$ cat config.mk
export PLATFORM = asap7
export DESIGN_NAME = vga_timing_flat
export DESIGN_NICKNAME = d
export VERILOG_FILES = /design/src/rtl/vga_pkg.sv /design/src/rtl/vga_timing_if.sv /design/src/rtl/vga_axis_counter.sv /design/src/rtl/vga_timing.sv /design/src/flat_wrapper.sv
export SDC_FILE = /design/constraint.sdc
export NUM_CORES = 1
export LEC_CHECK = 0
export ABC_AREA = 1
export BUFFER_PORTS_ARGS = -buffer_cell BUFx2_ASAP7_75t_R
export CORE_ASPECT_RATIO = 0.7
export CORE_UTILIZATION = 45
export CORNER = BC
export CTS_CLUSTER_SIZE = 30
export DETAILED_ROUTE_END_ITERATION = 8
export MAX_ROUTING_LAYER = M5
export PLACE_DENSITY = 0.7
export SLEW_MARGIN = 30
export SYNTH_ARGS = -nofsm -noshare
export SYNTH_HDL_FRONTEND = slang
export SYNTH_HIERARCHICAL = 1
export SYNTH_MINIMUM_KEEP_SIZE = 0
export SYNTH_SLANG_ARGS = --single-unit
$ cat constraint.sdc
# times in ps, capacitances in fF
create_clock -name CLOCK_50 -period 270 [get_ports CLOCK_50]
set_input_delay 54 -clock CLOCK_50 [delete_from_list [all_inputs] [get_ports CLOCK_50]]
set_output_delay 54 -clock CLOCK_50 [all_outputs]
set_load 1 [all_outputs]
$ cat src/rtl/vga_pkg.sv
// Shared VGA timing definitions: axis phase encoding, counter width and the
// default 800x600@72 timing set.
// Ports: none (package).
package vga_pkg;

    localparam int unsigned CNT_W = 11;

    typedef enum logic [1:0] {
        PH_ACTIVE = 2'd0,
        PH_FRONT  = 2'd1,
        PH_SYNC   = 2'd2,
        PH_BACK   = 2'd3
    } phase_t;

    localparam int unsigned DEF_H_ACTIVE = 800;
    localparam int unsigned DEF_H_FP     = 56;
    localparam int unsigned DEF_H_SYNC   = 120;
    localparam int unsigned DEF_H_BP     = 64;

    localparam int unsigned DEF_V_ACTIVE = 600;
    localparam int unsigned DEF_V_FP     = 37;
    localparam int unsigned DEF_V_SYNC   = 6;
    localparam int unsigned DEF_V_BP     = 23;

    localparam logic DEF_SYNC_POL = 1'b1;

endpackage

$ cat src/rtl/vga_timing_if.sv
// Bundle between the timing generator and the pixel source / VGA DAC.
// Signals:
//   col, row          current horizontal / vertical position
//   tetris_red/green/blue  colour returned combinationally for col/row
//   VGA_R/G/B         registered pixel colour
//   VGA_HS/VGA_VS     registered sync
//   VGA_BLANK_N       registered, high while the pixel is visible
//   frame_start       one-cycle pulse at frame wrap
// Modports: master = timing generator, slave = pixel source / consumer.
interface vga_timing_if;
    import vga_pkg::*;

    logic [CNT_W-1:0] col;
    logic [CNT_W-1:0] row;
    logic [7:0]       tetris_red;
    logic [7:0]       tetris_green;
    logic [7:0]       tetris_blue;
    logic [7:0]       VGA_R;
    logic [7:0]       VGA_G;
    logic [7:0]       VGA_B;
    logic             VGA_HS;
    logic             VGA_VS;
    logic             VGA_BLANK_N;
    logic             frame_start;

    modport master (
        output col, row, VGA_R, VGA_G, VGA_B, VGA_HS, VGA_VS, VGA_BLANK_N, frame_start,
        input  tetris_red, tetris_green, tetris_blue
    );

    modport slave (
        input  col, row, VGA_R, VGA_G, VGA_B, VGA_HS, VGA_VS, VGA_BLANK_N, frame_start,
        output tetris_red, tetris_green, tetris_blue
    );

endinterface

$ cat src/rtl/vga_axis_counter.sv
// One timing axis: position counter plus ACTIVE/FRONT/SYNC/BACK phase FSM.
// Ports:
//   clk     clock
//   reset   synchronous active-high reset (count 0, phase ACTIVE)
//   enable  advance by one position this clock
//   count   current position, 0 .. ACTIVE+FP+SYNC+BP-1
//   phase   current phase, always consistent with count
//   wrap    combinational: enabled and at the last position of the axis
module vga_axis_counter
    import vga_pkg::*;
#(
    parameter int unsigned ACTIVE = DEF_H_ACTIVE,
    parameter int unsigned FP     = DEF_H_FP,
    parameter int unsigned SYNC   = DEF_H_SYNC,
    parameter int unsigned BP     = DEF_H_BP
) (
    input  logic             clk,
    input  logic             reset,
    input  logic             enable,
    output logic [CNT_W-1:0] count,
    output phase_t           phase,
    output logic             wrap
);

    localparam int unsigned TOTAL = ACTIVE + FP + SYNC + BP;

    localparam logic [CNT_W-1:0] LAST_ACTIVE = CNT_W'(ACTIVE - 1);
    localparam logic [CNT_W-1:0] LAST_FRONT  = CNT_W'(ACTIVE + FP - 1);
    localparam logic [CNT_W-1:0] LAST_SYNC   = CNT_W'(ACTIVE + FP + SYNC - 1);
    localparam logic [CNT_W-1:0] LAST_POS    = CNT_W'(TOTAL - 1);

    assign wrap = enable && (count == LAST_POS);

    // Counter and phase advance together so the phase never disagrees with count.
    always_ff @(posedge clk) begin
        if (reset) begin
            count <= '0;
            phase <= PH_ACTIVE;
        end else if (enable) begin
            count <= wrap ? '0 : count + CNT_W'(1);
            case (phase)
                PH_ACTIVE: if (count == LAST_ACTIVE) phase <= PH_FRONT;
                PH_FRONT:  if (count == LAST_FRONT)  phase <= PH_SYNC;
                PH_SYNC:   if (count == LAST_SYNC)   phase <= PH_BACK;
                PH_BACK:   if (count == LAST_POS)    phase <= PH_ACTIVE;
                default:   phase <= PH_ACTIVE;
            endcase
        end
    end

endmodule

$ cat src/rtl/vga_timing.sv
// VGA timing generator: horizontal and vertical axis counters, with colour,
// sync, blanking and frame pulse all registered one clock after the col/row
// that produced them.
// Ports:
//   CLOCK_50  pixel clock
//   reset     synchronous active-high reset
//   vga       vga_timing_if master: col/row out, tetris_* colour in,
//             VGA_* and frame_start out
module vga_timing
    import vga_pkg::*;
#(
    parameter int unsigned H_ACTIVE = DEF_H_ACTIVE,
    parameter int unsigned H_FP     = DEF_H_FP,
    parameter int unsigned H_SYNC   = DEF_H_SYNC,
    parameter int unsigned H_BP     = DEF_H_BP,
    parameter int unsigned V_ACTIVE = DEF_V_ACTIVE,
    parameter int unsigned V_FP     = DEF_V_FP,
    parameter int unsigned V_SYNC   = DEF_V_SYNC,
    parameter int unsigned V_BP     = DEF_V_BP,
    parameter logic        SYNC_POL = DEF_SYNC_POL
) (
    input  logic          CLOCK_50,
    input  logic          reset,
    vga_timing_if.master  vga
);

    logic [CNT_W-1:0] hc;
    logic [CNT_W-1:0] vc;
    phase_t           h_phase;
    phase_t           v_phase;
    logic             h_wrap;
    logic             v_wrap;
    logic             visible_c;

    vga_axis_counter #(
        .ACTIVE (H_ACTIVE),
        .FP     (H_FP),
        .SYNC   (H_SYNC),
        .BP     (H_BP)
    ) u_h_axis (
        .clk    (CLOCK_50),
        .reset  (reset),
        .enable (1'b1),
        .count  (hc),
        .phase  (h_phase),
        .wrap   (h_wrap)
    );

    // Vertical axis steps once per line, on the last pixel of the line.
    vga_axis_counter #(
        .ACTIVE (V_ACTIVE),
        .FP     (V_FP),
        .SYNC   (V_SYNC),
        .BP     (V_BP)
    ) u_v_axis (
        .clk    (CLOCK_50),
        .reset  (reset),
        .enable (h_wrap),
        .count  (vc),
        .phase  (v_phase),
        .wrap   (v_wrap)
    );

    assign vga.col   = hc;
    assign vga.row   = vc;
    assign visible_c = (h_phase == PH_ACTIVE) && (v_phase == PH_ACTIVE);

    // Output stage: one register for every VGA_* so colour and sync stay aligned.
    always_ff @(posedge CLOCK_50) begin
        if (reset) begin
            vga.VGA_R       <= 8'd0;
            vga.VGA_G       <= 8'd0;
            vga.VGA_B       <= 8'd0;
            vga.VGA_BLANK_N <= 1'b0;
            vga.VGA_HS      <= ~SYNC_POL;
            vga.VGA_VS      <= ~SYNC_POL;
            vga.frame_start <= 1'b0;
        end else begin
            vga.VGA_R       <= visible_c ? vga.tetris_red   : 8'd0;
            vga.VGA_G       <= visible_c ? vga.tetris_green : 8'd0;
            vga.VGA_B       <= visible_c ? vga.tetris_blue  : 8'd0;
            vga.VGA_BLANK_N <= visible_c;
            vga.VGA_HS      <= (h_phase == PH_SYNC) ? SYNC_POL : ~SYNC_POL;
            vga.VGA_VS      <= (v_phase == PH_SYNC) ? SYNC_POL : ~SYNC_POL;
            // v_wrap already implies hc at end of line and vc at end of frame.
            vga.frame_start <= v_wrap;
        end
    end

endmodule

$ cat src/flat_wrapper.sv
// flat-port wrapper written by rule: the top's interface ports become plain ports
module vga_timing_flat import vga_pkg::*;
#(
    parameter int unsigned H_ACTIVE = DEF_H_ACTIVE,
    parameter int unsigned H_FP     = DEF_H_FP,
    parameter int unsigned H_SYNC   = DEF_H_SYNC,
    parameter int unsigned H_BP     = DEF_H_BP,
    parameter int unsigned V_ACTIVE = DEF_V_ACTIVE,
    parameter int unsigned V_FP     = DEF_V_FP,
    parameter int unsigned V_SYNC   = DEF_V_SYNC,
    parameter int unsigned V_BP     = DEF_V_BP,
    parameter logic        SYNC_POL = DEF_SYNC_POL
)
  (CLOCK_50, reset, vga_col, vga_row, vga_VGA_R, vga_VGA_G, vga_VGA_B, vga_VGA_HS, vga_VGA_VS, vga_VGA_BLANK_N, vga_frame_start, vga_tetris_red, vga_tetris_green, vga_tetris_blue);
  vga_timing_if vga_i ();
  input  logic CLOCK_50;
  input  logic reset;
  output wire logic [$bits(vga_i.col)-1:0] vga_col;
  output wire logic [$bits(vga_i.row)-1:0] vga_row;
  output wire logic [$bits(vga_i.VGA_R)-1:0] vga_VGA_R;
  output wire logic [$bits(vga_i.VGA_G)-1:0] vga_VGA_G;
  output wire logic [$bits(vga_i.VGA_B)-1:0] vga_VGA_B;
  output wire logic [$bits(vga_i.VGA_HS)-1:0] vga_VGA_HS;
  output wire logic [$bits(vga_i.VGA_VS)-1:0] vga_VGA_VS;
  output wire logic [$bits(vga_i.VGA_BLANK_N)-1:0] vga_VGA_BLANK_N;
  output wire logic [$bits(vga_i.frame_start)-1:0] vga_frame_start;
  input wire logic [$bits(vga_i.tetris_red)-1:0] vga_tetris_red;
  input wire logic [$bits(vga_i.tetris_green)-1:0] vga_tetris_green;
  input wire logic [$bits(vga_i.tetris_blue)-1:0] vga_tetris_blue;
  assign vga_col = vga_i.col;
  assign vga_row = vga_i.row;
  assign vga_VGA_R = vga_i.VGA_R;
  assign vga_VGA_G = vga_i.VGA_G;
  assign vga_VGA_B = vga_i.VGA_B;
  assign vga_VGA_HS = vga_i.VGA_HS;
  assign vga_VGA_VS = vga_i.VGA_VS;
  assign vga_VGA_BLANK_N = vga_i.VGA_BLANK_N;
  assign vga_frame_start = vga_i.frame_start;
  assign vga_i.tetris_red = vga_tetris_red;
  assign vga_i.tetris_green = vga_tetris_green;
  assign vga_i.tetris_blue = vga_tetris_blue;
  vga_timing #(.H_ACTIVE(H_ACTIVE), .H_FP(H_FP), .H_SYNC(H_SYNC), .H_BP(H_BP), .V_ACTIVE(V_ACTIVE), .V_FP(V_FP), .V_SYNC(V_SYNC), .V_BP(V_BP), .SYNC_POL(SYNC_POL)) u_core (.CLOCK_50(CLOCK_50), .reset(reset), .vga(vga_i));
endmodule
==> results of run 1 <==
[through the flow]
step	setup slack, ps	std cells	hold WS, ps	area [µm²]
3_5_place_dp	30.5	473	47.1	51.6
6_report	34.2	481	22.0	52.8
2_1_floorplan	37.3	342	44.7	45.4
4_1_cts	34.3	481	20.8	52.8
3_3_place_gp	35.0	473	46.3	51.6
5_1_grt	24.0	481	20.0	52.8
[synthesized netlist by cell type (all sizes together)]
library cell / instances
AND2: 13
AND3: 19
AND4: 2
AO21: 3
AOI21: 9
AOI211: 1
BUF: 10
DFFHQN: 54
INV: 98
NAND2: 39
NAND3: 6
NOR2: 37
NOR3: 28
OA21: 3
OA211: 1
OAI21: 11
OR2: 2
OR3: 2
OR4: 2
OR5: 1
TIEHI: 1
[registers in the layout, summed over array words and instances, names as in the netlist]
name and count:
u_core/vga.VGA_HS 1, u_core/u_h_axis/count 11, u_core/u_v_axis/count 11, u_core/u_v_axis/phase 2, u_core/vga.VGA_R 8, u_core/vga.VGA_B 8
u_core/vga.VGA_G 8, u_core/u_h_axis/phase 2, u_core/vga.VGA_BLANK_N 1, u_core/vga.frame_start 1, u_core/vga.VGA_VS 1
[cells by family after synthesis]
family / count (synthesis) / share of synthesized area
AND/OR/NAND/NOR: 151 / 0.442
other: 1 / 0.000963
flip-flops: 54 / 0.347
buffers and inverters: 108 / 0.140
AO/OA/AOI/OAI: 28 / 0.0703
[layout make-up]
cell class,instances,area [µm²]
Clock buffer,7,1.06
Clock inverter,1,0.117
Fill cell,503,43.9
Inverter,98,4.62
Multi-Input combinational cell,179,23.3
Sequential cell,54,15.7
Tap cell,60,1.75
Tie cell,1,0.0437
Timing Repair Buffer,81,6.17
[worst paths after layout]
path	start	end	slack, ps	depth (start not counted)
max	u_core/u_h_axis/count[0]$_SDFFE_PP0P_	u_core/u_v_axis/count[10]$_SDFFE_PP0P_	34	10
min	vga_tetris_blue[7]	u_core/vga.VGA_B[7]$_SDFF_PP0_	22	3
max reg2reg	u_core/u_h_axis/count[0]$_SDFFE_PP0P_	u_core/u_v_axis/count[10]$_SDFFE_PP0P_	34	10
min reg2reg	u_core/u_h_axis/count[1]$_SDFFE_PP0P_	u_core/u_h_axis/count[1]$_SDFFE_PP0P_	47	1
[power breakdown]
part           internal, mW  total, mW  switching, mW
registers             0.305      0.308        0.00342
clock network         0.107      0.211          0.104
logic                0.0295     0.0614         0.0319
[metal layers]
layer | routed length, µm | share of wire
M5 | 27 | 0.038
M3 | 270 | 0.38
M7 | 0 | 0
M6 | 0 | 0
M4 | 77 | 0.11
M2 | 330 | 0.47
[worst max-delay path, delay by kind of cell (launching register included)]
kind	cells	cell delay, ps
flops	1	50
simple gates	10	176
==> reports/qor.txt, run 1 <==
Status: completed
Synth Warn #: 35
Synth area leaders: DFFHQNx1 (35%), NOR3x2 (13%), INVx1 (8.3%), NAND2x1 (6.2%), NOR2x2 (4.5%)
Synthesis-to-layout area growth: 16.2%
H-Tree Depth: 2
PnR Total Power: 580 µW
Worst-Skew Late Latency: 45 ps
First-pass GRT wire length: 1.21 mm
Crit start category: flip-flop
Synthesized area: 45.4 µm²
Clk slew on worst S/H paths: 23 ps
Total Wirelength: 706 µm
I/O Buffers: 75
Post-DP HPWL: 584 µm
Tot GR Track Use: 0.0825
Crit path kind: reg -> reg
Post-Syn Nets: 368
Syn avg cell area: 0.133 µm²
Wire length per cell: 1.47 µm
Max-cap violations: 0
Cells after Synth: 342
Max Freq: 4.24 GHz
Diodes inserted: 0
Vias in the first global route: 2651
Commonest non-fill, non-tap cell in the layout: INVx1
Count of final hold-check violations: 0
TritonRoute pass-1 iters: 3
CP required: 309 ps
Clock Sinks: 54
Die width: 14.0 µm
Setup tns final: 0 ps
Max-slew headroom: 0.721
Number of DRC markers in iteration 0: 46
Critical Path Max Stage Delay: 50 ps
Post-CTS Setup Inserts: 0
Layout net count: 446
CTS tree: done
GR Overflow Total: 0
Largest net degree at the start of global routing: 18
Worst-path cell chain: NOR2x2 > AND2x4 > NAND2x2 > NOR2x2 > NAND2x2 > NOR2x2 > NAND3x2 > NOR3x1 > AND2x2 > NOR2x2
Full die area: 146 µm²
Fin crit share: 0.873
Core Area: 96.7 µm²
IO Pins: 76
M3 GRT Util: 0.0992
Gr busiest metal: M2
Slew @ Worst Pin: 89.2 ps
# setup viols final: 0
CP Max Fanout: 5
Hold Crit Class: in -> reg
Clock root buffer master: BUFx4
Post-synth top area cell: DFFHQNx1
Post-CTS sizing: 0
Slowest stage cell on the critical path: DFFHQNx1
Critical path arrival: 275 ps
GR Util M2: 0.165
Netlist cell types: 34
Worst vdd ir: 3740 µV
Pins over their slew limit: 0
FP Rows: 30
Routed vias/inst: 5.46
Commonest non-fill, non-tap cells in the layout: INVx1 (86), BUFx2 (75), DFFHQNx1 (54)
CTS buffer count: 5
Number of synthesized register bits: 54
Power Density: 11000 mW/mm²
Die height: 10.4 µm
RSZ-0062 raised after global routing: no
Via count: 2628
CTS Buffer Depth: 2
Final Util: 0.546
Post-synth top area share: 0.347
Leakage power total: 31.2 nW
CP endpoint kind: flip-flop
Crit path top cell by count: NOR2x2
Initial core utilization: 0.470
Layout cell share with drive strength beyond 1: 0.390
Hold Buf Count CTS: 0
Fin crit period: 236 ps
DRT antenna net count: 0
Global Route M4 Usage: 0.0279
GPL Wtd Cong: 0.576
Seq/Total Area, Yosys: 0.347
Final Skew: 2.53 ps
# DRC: 0
Note: power is estimated with default switching activity, not from simulation.
==> run 2, diff against run 1 <==
--- a/config.mk
+++ b/config.mk
@@ -14,6 +14,7 @@
 export DETAILED_ROUTE_END_ITERATION = 8
 export MAX_ROUTING_LAYER = M5
 export PLACE_DENSITY = 0.7
+export REMOVE_ABC_BUFFERS = 1
 export SLEW_MARGIN = 30
 export SYNTH_ARGS = -nofsm -noshare
 export SYNTH_HDL_FRONTEND = slang
==> run 2 against run 1 <==
Effect of this change:
- worst hold slack better by 0.52 ps
- register-to-register slack about the same
- final cell count is the same
- fmax is 0.13% lower
- combinational power is 0.7% higher
- highest routed layer unchanged
==> reports/qor.txt, run 2 (synthesis gave the netlist of run 1 again) <==
GPL Wtd Cong: 0.577 (was 0.576)
Total Wirelength: 720 µm (was 706 µm)
DRT antenna net count: 0 (unchanged)
Pins over their slew limit: 0 (unchanged)
GR Overflow Total: 0 (unchanged)
Reg-to-reg startpoint: u_core/u_h_axis/count[0]$_SDFFE_PP0P_ (unchanged)
Leakage power total: 30.7 nW (was 31.2 nW)
Post-CTS sizing: 0 (unchanged)
TritonRoute pass-1 iters: 2 (was 3)
CTS Buffer Depth: 2 (unchanged)
Vias in the first global route: 2633 (was 2651)
CTS tree: done (unchanged)
Layout cell share with drive strength beyond 1: 0.390 (unchanged)
Fin Hold WS: 22.5 ps (was 22.0 ps)
Crit start category: flip-flop (unchanged)
First-pass GRT wire length: 1.18 mm (was 1.21 mm)
FP Rows: 30 (unchanged)
Post-CTS Setup Inserts: 0 (unchanged)
CP required: 309 ps (about the same)
Final Skew: 3.11 ps (was 2.53 ps)
Initial core utilization: 0.470 (unchanged)
CTS buffer count: 5 (unchanged)
Placed Area: 51.5 µm² (was 51.6 µm²)
PnR Total Power: 531 µW (was 580 µW)
Setup tns final: 0 ps (unchanged)
Full die area: 146 µm² (unchanged)
Count of final hold-check violations: 0 (unchanged)
Diodes inserted: 0 (unchanged)
Worst vdd ir: 3020 µV (was 3740 µV)
CP Max Fanout: 5 (unchanged)
Commonest non-fill, non-tap cell in the layout: INVx1 (unchanged)
Dpl ws: 31.2 ps (was 30.5 ps)
IO Pins: 76 (unchanged)
Final WS setup: 33.9 ps (was 34.2 ps)
Min-delay src: vga_tetris_blue[7] (unchanged)
Worst-Skew Late Latency: 45 ps (about the same)
Max-cap violations: 0 (unchanged)
Status: completed (unchanged)
Power Density: 10100 mW/mm² (was 11000 mW/mm²)
Critical path arrival: 275 ps (about the same)
Routed vias/inst: 5.67 (was 5.46)
I/O Buffers: 75 (unchanged)
Clk slew on worst S/H paths: 23 ps (about the same)
Hold Buf Count CTS: 0 (unchanged)
Slew @ Worst Pin: 71.0 ps (was 89.2 ps)
Crit path kind: reg -> reg (unchanged)
Tot GR Track Use: 0.0800 (was 0.0825)
Biggest regs: u_core/u_h_axis/count (11), u_core/u_v_axis/count (11) (unchanged)
Critical Path Source: u_core/u_h_axis/count[0]$_SDFFE_PP0P_ (unchanged)
Hold Crit Class: in -> reg (unchanged)
Worst hold stages: 3 (unchanged)
Layout net count: 446 (unchanged)
H-Tree Depth: 2 (unchanged)
Largest net degree at the start of global routing: 17 (was 18)
Synthesis-to-layout area growth: 15.3% (was 16.2%)
Max Freq: 4.24 GHz (about the same)
Number of DRC markers in iteration 0: 57 (was 46)
Wire length per cell: 1.50 µm (was 1.47 µm)
Final Util: 0.542 (was 0.546)
# setup viols final: 0 (unchanged)
Commonest non-fill, non-tap cells in the layout: INVx1 (86), BUFx2 (76), DFFHQNx1 (54) (was INVx1 (86), BUFx2 (75), DFFHQNx1 (54))
CP endpoint kind: flip-flop (unchanged)
Inst Count DP: 473 (unchanged)
Fin crit period: 236 ps (about the same)
Fin area: 52.4 µm² (was 52.8 µm²)
Max-slew headroom: 0.778 (was 0.721)
Die width: 14.0 µm (unchanged)
Clock Sinks: 54 (unchanged)
Via count: 2728 (was 2628)
Die height: 10.4 µm (unchanged)
# DRC: 0 (unchanged)
Non-Filler Instances: 481 (unchanged)
Fin crit share: 0.874 (was 0.873)
RSZ-0062 raised after global routing: no (unchanged)
Core Area: 96.7 µm² (unchanged)
Post-DP HPWL: 596 µm (was 584 µm)
Clock root buffer master: BUFx4 (unchanged)
R2R cell count: 10 (unchanged)
==> run 2: area by class of cell <==
cell class	count	area, µm²
multi-input combinational	179	23.3
fill	513	44.3
clock buffer	7	0.700
inverter	98	4.62
tap	60	1.75
tie	1	0.0437
sequential	54	15.7
timing repair buffer	81	6.11
clock inverter	1	0.117
==> run 2: worst paths after layout <==
check                                                              end  slack, ps
worst min-delay path                    u_core/vga.VGA_B[7]$_SDFF_PP0_         22
worst max register to register  u_core/u_v_axis/count[10]$_SDFFE_PP0P_         34
worst min register to register   u_core/u_h_axis/count[1]$_SDFFE_PP0P_         47
worst max-delay path            u_core/u_v_axis/count[10]$_SDFFE_PP0P_         34
==> run 2: critical path, stage by stage (launching register included) <==
cell and delay [ps]:
DFFHQNx1 51, NOR2x2 21, AND2x4 22, NAND2x2 13, NOR2x2 18, NAND2x2 19, NOR2x2 19, NAND3x2 16
NOR3x1 17, AND2x2 23, NOR2x2 7
==> run 2: power breakdown <==
group          switching, mW  internal [mW]  total (mW)
clock network         0.0991         0.0621       0.161
logic                 0.0322         0.0296      0.0618
registers            0.00345          0.305       0.308
total                  0.135          0.396       0.531
==> run 2: layer usage <==
metal	wire length (µm)	vias up	track usage
M1	-	1146	-
M2	349	1423	0.163
M3	281	119	0.0994
M4	58	40	0.0240
M5	30	0	0.0175
M6	0	0	-
M7	0	-	-
==> run 3, diff against run 2 <==
--- a/config.mk
+++ b/config.mk
@@ -5,7 +5,6 @@
 export SDC_FILE = /design/constraint.sdc
 export NUM_CORES = 1
 export LEC_CHECK = 0
-export ABC_AREA = 1
 export BUFFER_PORTS_ARGS = -buffer_cell BUFx2_ASAP7_75t_R
 export CORE_ASPECT_RATIO = 0.7
 export CORE_UTILIZATION = 45
@@ -13,7 +12,7 @@
 export CTS_CLUSTER_SIZE = 30
 export DETAILED_ROUTE_END_ITERATION = 8
 export MAX_ROUTING_LAYER = M5
-export PLACE_DENSITY = 0.7
+export PLACE_DENSITY = 0.72
 export REMOVE_ABC_BUFFERS = 1
 export SLEW_MARGIN = 30
 export SYNTH_ARGS = -nofsm -noshare
==> run 3 against run 2 <==
Effect of this change:
- sequential power is essentially flat
- fmax shrank 9.8%
- synthesized cell count down 25%
- non-clock buffer count is 1 higher
- critical path type unchanged
- largest power group unchanged
- wire length shrank 12%
- total power shrank 6.5%
==> reports/qor.txt, run 3 <==
Status: completed (unchanged)
Tot GR Track Use: 0.0893 (was 0.0800)
M3 GRT Util: 0.111 (was 0.0994)
H-Tree Depth: 2 (unchanged)
CTS tree: done (unchanged)
Synth area leaders: DFFHQNx1 (47%), AND4x2 (8.4%), INVx1 (8.3%), AND3x1 (4.2%), NAND2x1 (2.9%) (was DFFHQNx1 (35%), NOR3x2 (13%), INVx1 (8.3%), NAND2x1 (6.2%), NOR2x2 (4.5%))
Full die area: 113 µm² (was 146 µm²)
DRT antenna net count: 0 (unchanged)
Max-slew headroom: 0.771 (was 0.778)
Die height: 9.20 µm (was 10.4 µm)
Syn avg cell area: 0.129 µm² (was 0.133 µm²)
Leakage power total: 26.3 nW (was 30.7 nW)
Clock Sinks: 54 (unchanged)
Synth async-reset ratio: 0 (unchanged)
Layout net count: 365 (was 446)
Final Skew: 5.03 ps (was 3.11 ps)
CP required: 305 ps (was 309 ps)
Global Route M4 Usage: 0.0248 (was 0.0240)
CTS buffer count: 5 (unchanged)
Area taken by multi-input logic gates: 13.9 µm² (was 23.3 µm²)
Dpl ws: 11.6 ps (was 31.2 ps)
Synth Warn #: 35 (unchanged)
FP Rows: 26 (was 30)
Slew @ Worst Pin: 73.4 ps (was 71.0 ps)
CP Max Fanout: 6 (was 5)
# setup viols final: 0 (unchanged)
Initial core utilization: 0.463 (was 0.470)
IO Pins: 76 (unchanged)
Biggest regs: u_core/u_h_axis/count (11), u_core/u_v_axis/count (11) (unchanged)
# DRC: 0 (unchanged)
Fin crit share: 0.969 (was 0.874)
Most frequent cell after synthesis: INVx1 (unchanged)
Routed vias/inst: 6.22 (was 5.67)
CP endpoint kind: flip-flop (unchanged)
GR Util M2: 0.178 (was 0.163)
I/O Buffers: 75 (unchanged)
Vias in the first global route: 2270 (was 2633)
Pins over their slew limit: 0 (unchanged)
GR Overflow Total: 0 (unchanged)
Power Density: 12100 mW/mm² (was 10100 mW/mm²)
Post-CTS Setup Inserts: 0 (unchanged)
Commonest non-fill, non-tap cell in the layout: BUFx2 (was INVx1)
Worst vdd ir: 4150 µV (was 3020 µV)
Core Area: 72.0 µm² (was 96.7 µm²)
Post-CTS sizing: 0 (unchanged)
Crit path kind: reg -> reg (unchanged)
Synth cell count leaders: INVx1 (63), DFFHQNx1 (54), AND4x2 (24) (was INVx1 (86), DFFHQNx1 (54), NAND2x1 (32))
Die width: 12.3 µm (was 14.0 µm)
Post-DP HPWL: 490 µm (was 596 µm)
Count of final hold-check violations: 0 (unchanged)
Post-synth top area cell: DFFHQNx1 (unchanged)
Gr busiest metal: M2 (unchanged)
Seq/Total Area, Yosys: 0.472 (was 0.347)
Top FF cell, synth: DFFHQNx1 (unchanged)
Worst-Skew Late Latency: 45 ps (about the same)
Diodes inserted: 0 (unchanged)
GPL Wtd Cong: 0.581 (was 0.577)
Final WS setup: 8.36 ps (was 33.9 ps)
Fin crit period: 262 ps (was 236 ps)
Layout fillers: 370 (was 513)
Synthesized area: 33.3 µm² (was 45.4 µm²)
Synthesis-to-layout area growth: 23.0% (was 15.3%)
RSZ-0062 raised after global routing: no (unchanged)
CTS Buffer Depth: 2 (unchanged)
First-pass GRT wire length: 1.02 mm (was 1.18 mm)
Crit start category: flip-flop (unchanged)
Netlist cell types: 32 (was 34)
FF+latch area: 15.7 µm² (unchanged)
Critical path arrival: 297 ps (was 275 ps)
Wire length per cell: 1.63 µm (was 1.50 µm)
Layout cell share with drive strength beyond 1: 0.438 (was 0.390)
Hold Buf Count CTS: 0 (unchanged)
Post-synth top area share: 0.472 (was 0.347)
Total Wirelength: 637 µm (was 720 µm)
TritonRoute pass-1 iters: 2 (unchanged)
Cells after Synth: 258 (was 342)
Number of DRC markers in iteration 0: 45 (was 57)
Clock root buffer master: BUFx2 (was BUFx4)
Max Freq: 3.82 GHz (was 4.24 GHz)
Clk slew on worst S/H paths: 38 ps (was 23 ps)
Setup tns final: 0 ps (unchanged)
Hold Crit Class: in -> reg (unchanged)
Max-cap violations: 0 (unchanged)
Number of synthesized register bits: 54 (unchanged)
Via count: 2437 (was 2728)
Largest net degree at the start of global routing: 28 (was 17)
Commonest non-fill, non-tap cells in the layout: BUFx2 (80), INVx1 (63), DFFHQNx1 (54) (was INVx1 (86), BUFx2 (76), DFFHQNx1 (54))
## run 3: cell count changes in the layout (fill, tap and decap cells not counted), moves of 5 or more
cell | previous run | this run
BUFx4 | 5 | 0
NAND2x1 | 32 | 11
NAND2x2 | 7 | 0
NOR2x1 | 23 | 2
OR5x1 | 1 | 7
NOR2x2 | 14 | 3
INVx1 | 86 | 63
INVx2 | 8 | 1
OR3x1 | 2 | 7
AND4x2 | 0 | 24
AOI21x1 | 9 | 3
NOR3x2 | 20 | 0
NOR3x1 | 8 | 0
## run 3: worst paths after layout
kind,startpoint,endpoint,slack [ps],cells past startpoint
worst max-delay path,u_core/u_h_axis/count[1]$_SDFFE_PP0P_,u_core/u_v_axis/count[10]$_SDFFE_PP0P_,8,9
worst min-delay path,vga_tetris_green[4],u_core/vga.VGA_G[4]$_SDFF_PP0_,16,2
worst max register to register,u_core/u_h_axis/count[1]$_SDFFE_PP0P_,u_core/u_v_axis/count[10]$_SDFFE_PP0P_,8,9
worst min register to register,u_core/u_v_axis/count[5]$_SDFFE_PP0P_,u_core/u_v_axis/count[5]$_SDFFE_PP0P_,46,1
## run 3: layer usage
| metal | wire length (µm) | vias to the layer above |
|---|---|---|
| M2 | 278 | 1238 |
| M7 | 0 | - |
| M6 | 0 | 0 |
| M4 | 81 | 34 |
| M3 | 249 | 162 |
| M1 | - | 1003 |
| M5 | 26 | 0 |
## run 3: logic make-up (layout without fill, tap and decap cells)
family                 Yosys count  count (layout)  synth area share
buffers and inverters           74             154             0.111
AND/OR/NAND/NOR                102             102             0.317
other                            1               3           0.00131
XOR/XNOR                         6               6            0.0297
flip-flops                      54              54             0.472
AO/OA/AOI/OAI                   21              21            0.0687
## run 3: cell type report
class                      instances  area share
clock buffer                       5     0.00889
clock inverter                     3      0.0121
inverter                          64      0.0686
multi-input combinational        129       0.338
sequential                        54       0.384
tap                               52      0.0370
tie                                3     0.00320
timing repair buffer              82       0.148
## run 3: stage by stage
step                      power (mW)  cells  hold WS [ps]  area, µm²  utilization
after floorplan                0.344    250          41.8       32.5            -
after global placement         0.366    384          43.3       40.1        0.557
after detailed placement       0.366    384          44.1       40.1        0.557
after CTS                      0.501    392          15.1       41.0        0.569
after global routing           0.511    392          11.8       41.0        0.569
final                          0.497    392          16.3       41.0        0.569
## run 3: critical path, cell delays in order (launching register included)
cell and delay, ps:
DFFHQNx1 47, OR2x2 23, OR4x2 37, OR2x2 20, INVx1 8, INVx1 8
OR4x2 39, OR5x1 41, XNOR2x1 21, NOR2x2 7
## run 3: where the power goes
group | switching (mW) | internal, mW
clock | 0.106 | 0.0359
sequential | 0.00283 | 0.306
combinational | 0.0192 | 0.0263
total | 0.128 | 0.368
